File: config.mk
export PLATFORM = ihp-sg13g2
export DESIGN_NAME = apb_master_bridge
export DESIGN_NICKNAME = d
export VERILOG_FILES = /design/src/rtl/apb_timer_pkg.sv /design/src/rtl/apb_timeout_cnt.sv /design/src/rtl/apb_master_bridge.sv
export SDC_FILE = /design/constraint.sdc
export NUM_CORES = 1
export LEC_CHECK = 0
export ABC_AREA = 1
export ABC_CLOCK_PERIOD_IN_PS = 860
export BUFFER_PORTS_ARGS = -buffer_cell sg13g2_buf_4
export CAP_MARGIN = 20
export CORE_MARGIN = 20
export CORE_UTILIZATION = 49
export DETAILED_ROUTE_END_ITERATION = 16
export PLACE_DENSITY = 0.81
export SETUP_SLACK_MARGIN = 0.2
export SKIP_CTS_REPAIR_TIMING = 1
export SYNTH_ARGS = -nofsm -noshare
export SYNTH_HDL_FRONTEND = slang
export SYNTH_SLANG_ARGS = --single-unit
File: constraint.sdc
create_clock -name pclk -period 0.86 [get_ports pclk]
set_input_delay 0.043 -clock pclk [delete_from_list [all_inputs] [get_ports pclk]]
set_output_delay 0.043 -clock pclk [all_outputs]
set_load 0.005 [all_outputs]
File: src/rtl/apb_timer_pkg.sv
// Shared definitions for the APB master bridge and the timer it talks to:
// FSM state encoding and the timer register map constants.
package apb_timer_pkg;

  typedef enum logic [1:0] {
    IDLE   = 2'b00,
    SETUP  = 2'b01,
    ACCESS = 2'b10,
    RESP   = 2'b11
  } apb_state_e;

  // Timer control register address and its enable bit position
  localparam logic [7:0]  ADDR_TCR   = 8'h01;
  localparam int unsigned TCR_EN_BIT = 4;

endpackage

File: src/rtl/apb_timeout_cnt.sv
// Wait-state counter for the APB ACCESS phase. It counts ACCESS cycles in
// which the slave is not ready and flags expiry during the TIMEOUT-th one.
// TIMEOUT = 0 disables expiry entirely.
module apb_timeout_cnt #(
  parameter int unsigned TIMEOUT = 16
) (
  input  logic pclk,
  input  logic preset_n,
  input  logic clear,
  input  logic enable,
  output logic expired
);

  localparam int unsigned CW = (TIMEOUT > 0) ? $clog2(TIMEOUT + 1) : 1;
  // Saturation point and the count value seen during the last allowed cycle
  localparam logic [CW-1:0] CNT_MAX  = CW'(TIMEOUT);
  localparam logic [CW-1:0] CNT_LAST = (TIMEOUT > 0) ? CW'(TIMEOUT - 1) : {CW{1'b0}};

  logic [CW-1:0] cnt_q;
  logic [CW-1:0] cnt_d;

  // Next count: clear has priority, otherwise saturating increment
  always_comb begin
    cnt_d = cnt_q;
    if (clear) begin
      cnt_d = {CW{1'b0}};
    end else if (enable && (cnt_q != CNT_MAX)) begin
      cnt_d = cnt_q + 1'b1;
    end else begin
      cnt_d = cnt_q;
    end
  end

  // Counter register
  always_ff @(posedge pclk or negedge preset_n) begin
    if (!preset_n) begin
      cnt_q <= {CW{1'b0}};
    end else begin
      cnt_q <= cnt_d;
    end
  end

  // Expiry is only meaningful while a waiting ACCESS cycle is in progress
  assign expired = (TIMEOUT != 0) && enable && (cnt_q == CNT_LAST);

endmodule

File: src/rtl/apb_master_bridge.sv
// Single-outstanding APB master: turns a valid/ready command into a
// SETUP/ACCESS APB transfer, absorbs wait states, aborts hung transfers
// after TIMEOUT ACCESS cycles and returns a one-cycle response strobe.
module apb_master_bridge
  import apb_timer_pkg::*;
#(
  parameter int unsigned ADDR_WIDTH = 8,
  parameter int unsigned DATA_WIDTH = 8,
  parameter int unsigned TIMEOUT    = 16
) (
  input  logic                  pclk,
  input  logic                  preset_n,
  input  logic                  cmd_valid,
  output logic                  cmd_ready,
  input  logic                  cmd_write,
  input  logic [ADDR_WIDTH-1:0] cmd_addr,
  input  logic [DATA_WIDTH-1:0] cmd_wdata,
  output logic                  rsp_valid,
  output logic [DATA_WIDTH-1:0] rsp_rdata,
  output logic                  rsp_err,
  output logic                  psel,
  output logic                  penable,
  output logic                  pwrite,
  output logic [ADDR_WIDTH-1:0] paddr,
  output logic [DATA_WIDTH-1:0] pwdata,
  input  logic [DATA_WIDTH-1:0] prdata,
  input  logic                  pready,
  input  logic                  pslverr
);

  apb_state_e            state_q,     state_d;
  logic                  psel_q,      psel_d;
  logic                  penable_q,   penable_d;
  logic                  pwrite_q,    pwrite_d;
  logic [ADDR_WIDTH-1:0] paddr_q,     paddr_d;
  logic [DATA_WIDTH-1:0] pwdata_q,    pwdata_d;
  logic                  rsp_valid_q, rsp_valid_d;
  logic [DATA_WIDTH-1:0] rsp_rdata_q, rsp_rdata_d;
  logic                  rsp_err_q,   rsp_err_d;

  logic to_clear;
  logic to_enable;
  logic to_expired;

  // Counter restarts on command acceptance and runs on waiting ACCESS cycles
  assign to_clear  = (state_q == IDLE) && cmd_valid;
  assign to_enable = (state_q == ACCESS) && !pready;

  apb_timeout_cnt #(
    .TIMEOUT (TIMEOUT)
  ) u_timeout_cnt (
    .pclk     (pclk),
    .preset_n (preset_n),
    .clear    (to_clear),
    .enable   (to_enable),
    .expired  (to_expired)
  );

  // Next-state and next-output logic; bus outputs derive from the next state
  // so that psel/penable/rsp_valid are registered and line up with the state
  always_comb begin
    state_d     = state_q;
    pwrite_d    = pwrite_q;
    paddr_d     = paddr_q;
    pwdata_d    = pwdata_q;
    rsp_rdata_d = {DATA_WIDTH{1'b0}};
    rsp_err_d   = 1'b0;
    case (state_q)
      IDLE: begin
        if (cmd_valid) begin
          state_d  = SETUP;
          pwrite_d = cmd_write;
          paddr_d  = cmd_addr;
          pwdata_d = cmd_wdata;
        end else begin
          state_d = IDLE;
        end
      end
      SETUP: begin
        state_d = ACCESS;
      end
      ACCESS: begin
        if (pready) begin
          // pslverr is only looked at when the slave completes
          state_d     = RESP;
          rsp_rdata_d = pwrite_q ? {DATA_WIDTH{1'b0}} : prdata;
          rsp_err_d   = pslverr;
        end else if (to_expired) begin
          state_d   = RESP;
          rsp_err_d = 1'b1;
        end else begin
          state_d = ACCESS;
        end
      end
      RESP: begin
        state_d = IDLE;
      end
      default: begin
        state_d = IDLE;
      end
    endcase
    psel_d      = (state_d == SETUP) || (state_d == ACCESS);
    penable_d   = (state_d == ACCESS);
    rsp_valid_d = (state_d == RESP);
  end

  // State and output registers; reset drops any in-flight transfer
  always_ff @(posedge pclk or negedge preset_n) begin
    if (!preset_n) begin
      state_q     <= IDLE;
      psel_q      <= 1'b0;
      penable_q   <= 1'b0;
      pwrite_q    <= 1'b0;
      paddr_q     <= {ADDR_WIDTH{1'b0}};
      pwdata_q    <= {DATA_WIDTH{1'b0}};
      rsp_valid_q <= 1'b0;
      rsp_rdata_q <= {DATA_WIDTH{1'b0}};
      rsp_err_q   <= 1'b0;
    end else begin
      state_q     <= state_d;
      psel_q      <= psel_d;
      penable_q   <= penable_d;
      pwrite_q    <= pwrite_d;
      paddr_q     <= paddr_d;
      pwdata_q    <= pwdata_d;
      rsp_valid_q <= rsp_valid_d;
      rsp_rdata_q <= rsp_rdata_d;
      rsp_err_q   <= rsp_err_d;
    end
  end

  assign cmd_ready = (state_q == IDLE);
  assign psel      = psel_q;
  assign penable   = penable_q;
  assign pwrite    = pwrite_q;
  assign paddr     = paddr_q;
  assign pwdata    = pwdata_q;
  assign rsp_valid = rsp_valid_q;
  assign rsp_rdata = rsp_rdata_q;
  assign rsp_err   = rsp_err_q;

endmodule

==> reports/metrics.yaml, run 1 <==
run_status:
  status: "finished with violations"
  violations: "setup timing"
timing:
  drv_slew: 0
  rsz0062_at_grt: "yes"
  slew_headroom_pct: 90.1
  max_freq_mhz: 1150
  fin_ws_ns: -0.00827
  worst_slew_pin_slew_ns: 0.248
  finalCritPeriodShare_pct: 101
  setup_viol: 3
  fin_crit_ns: 0.868
  hold_viol_final: 0
  finClkSkew_ns: 0.00420
  fin_setup_tns_ns: -0.0114
  drv_fanout: 0
synth:
  syn-cell-area_um2: 2640
  syn_area_per_cell_um2: 22.8
  netlist-cell-type-count: 19
  synth_cells: 116
  ys_ff_latch: 36
  synth.yosys.seq_area_share_pct: 66.8
  synthFlopType: "dfrbpq_1"
  syn_nets: 146
  ys_warn_count: 1
critical_path:
  required_ns: 0.95
  cp_data_arrival_time_ns: 0.96
  crit_start: "state_q[0]$_DFF_PN0_"
  r2r-start: "state_q[0]$_DFF_PN0_"
  critPathTopFamily: "buffers and inverters"
  worst-path-max-fanout: 8
  crit_slowest_cell: "dfrbpq_2"
  cpPeakStageDelay_ns: 0.19
  setup.worst_path.class: "register to register"
  path_buf_inv: 2
  worst_setup_path_start_kind: "register"
  cp_cell_sequence: "buf_1 > nor2_2 > nand2_2 > buf_8 > mux2_1"
  end_kind: "register"
power_and_ir_drop:
  power.switching_uw: 1400
  leakage_uw: 0.0955
  power.density_nw_per_um2: 1510
  power.clock.fraction_pct: 14.2
  p_seq_share_pct: 55.0
  cellInternalPower_uw: 4840
  swShare_pct: 22.4
  pwr-share-comb_pct: 30.8
  finalPower_uw: 6230
  max-vdd-ir-drop_uv: 13600
route:
  viasPerCell: 5.51
  wl_metal3_um: 2790
  routed.top_layer: "Metal4"
  routed-via-count: 1229
  drt_wl_total_um: 6710
  ant_nets: 0
  drt-metal2-wl_um: 3740
  first_pass_iters: 4
  drc_errors: 0
  dr.first_iter.drc_count: 55
  wl_per_cell_um: 30.1
  dr_wl_metal4_um: 175
clock_tree:
  cts_root_buffer: "buf_4"
  clk_latency_ns: 0.22
  htree_levels: 3
  cts.clk_slew.worst_paths_ns: 0.05
  cts_buffers: 9
  tritoncts: "done"
  cts_buffer_depth: 2
  cts_sinks: 36
cells_and_area:
  drive_gt1_share_pct: 43.9
  diodes: 0
  area_growth_pct: 56.7
  fin_util_pct: 83.3
  nNetsFinal: 248
hold_path:
  min_path_type: "input pin to register"
  hp-start: "cmd_write"
global_route:
  grt_pass1_wl_um: 7620
  grt.overflow.total: 0
  antenna_found_initial: 0
  grt_max_degree: 9
  grt.total_usage_pct: 5.81
  grt_pass1_vias: 1084
job:
  maxCapViolations: 0
floorplan:
  die_height_um: 113
  die_area_um2: 12900
  start_util_pct: 53.2
  coreArea_um2: 4960
  die_w_um: 113
  io_pins: 60
  nWellTaps: 0
  rows: 18
place:
  post-place-ws_ns: 0.0173
  portBuffers: 59
  dp_hpwl_um: 4200
  place.gp.congestion: 0.526
==> state kept, by name (all words and copies together) (netlist names), 2 cells and up <==
register	count
state_q	2
u_timeout_cnt.cnt_q	5
pwdata	8
rsp_rdata	8
paddr	8
==> cell usage after synthesis (2+ instances only) <==
cell	number	area, um2
dfrbpq_1	36	1760
mux2_1	17	308
inv_1	14	76.2
nor3_1	10	90.7
nand2_1	8	58.1
nor2_1	7	50.8
a21oi_1	5	45.4
nor2_2	4	43.5
buf_8	2	47.2
nand2_2	2	21.8
nand2b_2	2	29.0
nor2b_2	2	25.4
==> per-layer routing <==
metal | global-route usage [%] | up-vias
Metal5 | 0 | -
Metal4 | 0 | 0
Metal3 | 9.42 | 30
Metal2 | 14.4 | 583
Metal1 | - | 616
==> power by group through the flow <==
stage	Clock (uW)	Sequential (uW)	Combinational (uW)
2_1_floorplan	0	3380	780
3_3_place_gp	0	3410	1570
3_5_place_dp	0	3410	1610
4_1_cts	845	3400	1610
5_1_grt	960	3470	2070
6_report	884	3430	1920
==> worst register-to-register path, stage by stage, from the launching register on <==
cell      delay [ns]
dfrbpq_2        0.19
buf_1           0.08
nor2_2          0.07
nand2_2         0.13
buf_8           0.13
mux2_1          0.16
==> worst paths after layout <==
check	slack (ns)	depth (start not counted)	endpoint
setup reg to reg	-0.008	5	pwdata[1]$_DFFE_PN0P_
min in group asynchronous	0.03	1	rsp_rdata[3]$_DFF_PN0_
hold / removal	0.01	2	pwrite$_DFFE_PN0P_
hold reg to reg	0.31	2	u_timeout_cnt.cnt_q[0]$_DFFE_PN0P_
max in group asynchronous	0.51	2	state_q[0]$_DFF_PN0_
setup / recovery	-0.008	5	pwdata[1]$_DFFE_PN0P_
==> kinds of logic (layout without fill, tap and decap cells) <==
logic type | count (synthesis) | count (layout) | share of synthesized area, %
XOR/XNOR | 1 | 1 | 0.550
multiplexers | 17 | 17 | 11.7
flip-flops | 36 | 36 | 66.8
AND/OR/NAND/NOR | 39 | 39 | 13.7
buffers and inverters | 17 | 124 | 5.22
AO/OA/AOI/OAI | 6 | 6 | 2.06
==> cell type report <==
type / count / area (um2)
Sequential cell: 36 / 1770
Timing Repair Buffer: 94 / 1320
Fill cell: 163 / 827
Multi-Input combinational cell: 63 / 791
Clock buffer: 12 / 152
Inverter: 14 / 76.2
Clock inverter: 4 / 21.8
==> metrics by stage <==
stage | cell area (um2) | hold slack (ns) | std cells
after floorplan | 2650 | 0.114 | 116
after global placement | 3510 | 0.195 | 180
after detailed placement | 3510 | 0.198 | 180
after CTS | 3680 | -0.0315 | 196
after global routing | 4140 | -0.00426 | 223
final | 4140 | 0.0111 | 223
==> cells in the final DEF, fill, tap and decap left out, drive strengths merged, types with 3 or more instances in the layout <==
cell type    netlist  final
buf                3     89
dfrbpq            36     36
inv               14     18
mux2              17     17
dlygate4sd3        0     17
nor2              11     11
nor3              10     10
nand2             10     10
a21oi              5      5
nand2b             3      3
Note: power is estimated with default switching activity, not from simulation.
==> run 2, diff against run 1 <==
Settings changed: PLACE_DENSITY 0.81 to 0.93.
==> run 2 against run 1 <==
  * The flow still finishes with violations (setup timing)
  * Cell area decreased by 2.0%
  * Cell count increased by 0.45%
  * Via count decreased by 0.41%
  * Hold slack improved by 0.0082 ns
  * Setup slack got worse by 0.030 ns
  * Core utilization decreased by 1.6 points
  * Critical path type unchanged
  * Non-clock buffer count increased by 1
  * Sequential share of layout area increased by 0.86 points
==> reports/metrics.yaml, run 2 (synthesized netlist as in run 1, its figures left out) <==
route:
  routed.top_layer: "Metal5"
  dr.first_iter.drc_count: 90
  drc_errors: 0
  routed-via-count: 1224
  first_pass_iters: 4
  dr_wl_metal4_um: 164
  wl_per_cell_um: 28.8
  viasPerCell: 5.46
  drt-metal2-wl_um: 3280
  wl_metal3_um: 3000
  ant_nets: 0
  drt_wl_total_um: 6450
floorplan:
  die_area_um2: 12900
  nWellTaps: 0
  die_w_um: 113
  die_height_um: 113
  io_pins: 60
  rows: 18
  coreArea_um2: 4960
  start_util_pct: 53.2
place:
  dp_hpwl_um: 4480
  place.gp.congestion: 0.566
  post-place-ws_ns: 0.0219
  portBuffers: 59
global_route:
  grt_max_degree: 9
  grt.overflow.total: 0
  grt.total_usage_pct: 6.01
  grt_pass1_vias: 1109
  grt_pass1_wl_um: 7850
  antenna_found_initial: 0
critical_path:
  end_kind: "register"
  rr_worst_depth: 6
  worstReg2RegEnd: "u_timeout_cnt.cnt_q[3]$_DFFE_PN0P_"
  r2r-start: "state_q[0]$_DFF_PN0_"
  setup.worst_path.class: "register to register"
  worst-path-max-fanout: 6
  required_ns: 0.96
  worst_setup_path_start_kind: "register"
  cp_data_arrival_time_ns: 1.00
  crit_start: "state_q[0]$_DFF_PN0_"
  reg2reg_setup_slack_ns: -0.04
clock_tree:
  clk_latency_ns: 0.22
  htree_levels: 3
  cts_root_buffer: "buf_4"
  cts_sinks: 36
  cts_buffer_depth: 2
  cts_buffers: 9
  tritoncts: "done"
  cts.clk_slew.worst_paths_ns: 0.04
power_and_ir_drop:
  power.density_nw_per_um2: 1520
  leakage_uw: 0.101
  pwr-share-comb_pct: 30.4
  finalPower_uw: 6160
  swShare_pct: 22.2
  p_seq_share_pct: 55.9
  power.clock.fraction_pct: 13.8
  cellInternalPower_uw: 4790
  max-vdd-ir-drop_uv: 5970
  power.switching_uw: 1370
hold_path:
  hold_depth: 2
  min_path_type: "input pin to register"
  hp-start: "cmd_addr[1]"
  hold_end: "paddr[1]$_DFFE_PN0P_"
run_status:
  violations: "setup timing"
  status: "finished with violations"
timing:
  rsz0062_at_grt: "yes"
  max_freq_mhz: 1110
  fin_crit_ns: 0.898
  setup_viol: 2
  drv_fanout: 0
  slew_headroom_pct: 90.8
  drv_slew: 0
  hold_viol_final: 0
  finalCritPeriodShare_pct: 104
  fin_ws_ns: -0.0382
  fin_setup_tns_ns: -0.0621
  finClkSkew_ns: 0.00448
  worst_slew_pin_slew_ns: 0.231
  whs_ns: 0.0193
cells_and_area:
  final_cell_mix: "buf_4, dfrbpq_1, buf_1"
  final_common_cell: "buf_4"
  diodes: 0
  area_growth_pct: 53.6
  drive_gt1_share_pct: 41.5
  nNetsFinal: 249
job:
  maxCapViolations: 0
run 2: changes by cell type in the layout (fill, tap and decap cells not counted), sizes merged:
cell and delta:
dlygate4sd3 -4, buf +5
run 2: worst max path at each step:
| stage | to | slack (ns) | depth (start not counted) |
|---|---|---|---|
| floorplan | u_timeout_cnt.cnt_q[1]$_DFFE_PN0P_ | 0.14 | 6 |
| global placement | u_timeout_cnt.cnt_q[4]$_DFFE_PN0P_ | 0.06 | 6 |
| detailed placement | u_timeout_cnt.cnt_q[4]$_DFFE_PN0P_ | 0.02 | 6 |
| CTS | u_timeout_cnt.cnt_q[4]$_DFFE_PN0P_ | 0.006 | 6 |
| global route | u_timeout_cnt.cnt_q[3]$_DFFE_PN0P_ | -0.09 | 6 |
| finish | u_timeout_cnt.cnt_q[3]$_DFFE_PN0P_ | -0.04 | 6 |
run 2: critical path: stages (launching register included):
cell and delay, ns:
dfrbpq_2 0.20, nand2b_2 0.14, nor2_2 0.14, nand2_2 0.09
nor2_2 0.09, buf_1 0.08, nor3_1 0.04
run 2: stage by stage:
step / util [%] / cell area (um2) / cells
floorplan: - / 2650 / 116
finish: 81.7 / 4060 / 224
detailed placement: 70.9 / 3520 / 182
CTS: 74.4 / 3690 / 198
global route: 81.7 / 4060 / 224
global placement: 70.9 / 3520 / 182
run 2: cell type report:
| type | count | area, um2 |
|---|---|---|
| Multi-Input combinational cell | 63 | 758 |
| Inverter | 14 | 76.2 |
| Timing Repair Buffer | 95 | 1270 |
| Clock inverter | 4 | 21.8 |
| Clock buffer | 12 | 152 |
| Fill cell | 153 | 909 |
| Sequential cell | 36 | 1770 |
run 2: power groups by stage:
| stage | Sequential (uW) | Clock, uW | Combinational [uW] |
|---|---|---|---|
| after floorplan | 3380 | 0 | 780 |
| after CTS | 3400 | 842 | 1640 |
| final | 3440 | 847 | 1870 |
| after global placement | 3400 | 0 | 1580 |
| after detailed placement | 3420 | 0 | 1620 |
| after global routing | 3480 | 933 | 2010 |
run 2: layer usage:
layer   vias to the layer above  GRT usage, %
Metal5                        -             0
Metal4                        2             0
Metal1                      619             -
Metal2                      572          14.3
Metal3                       31          10.2
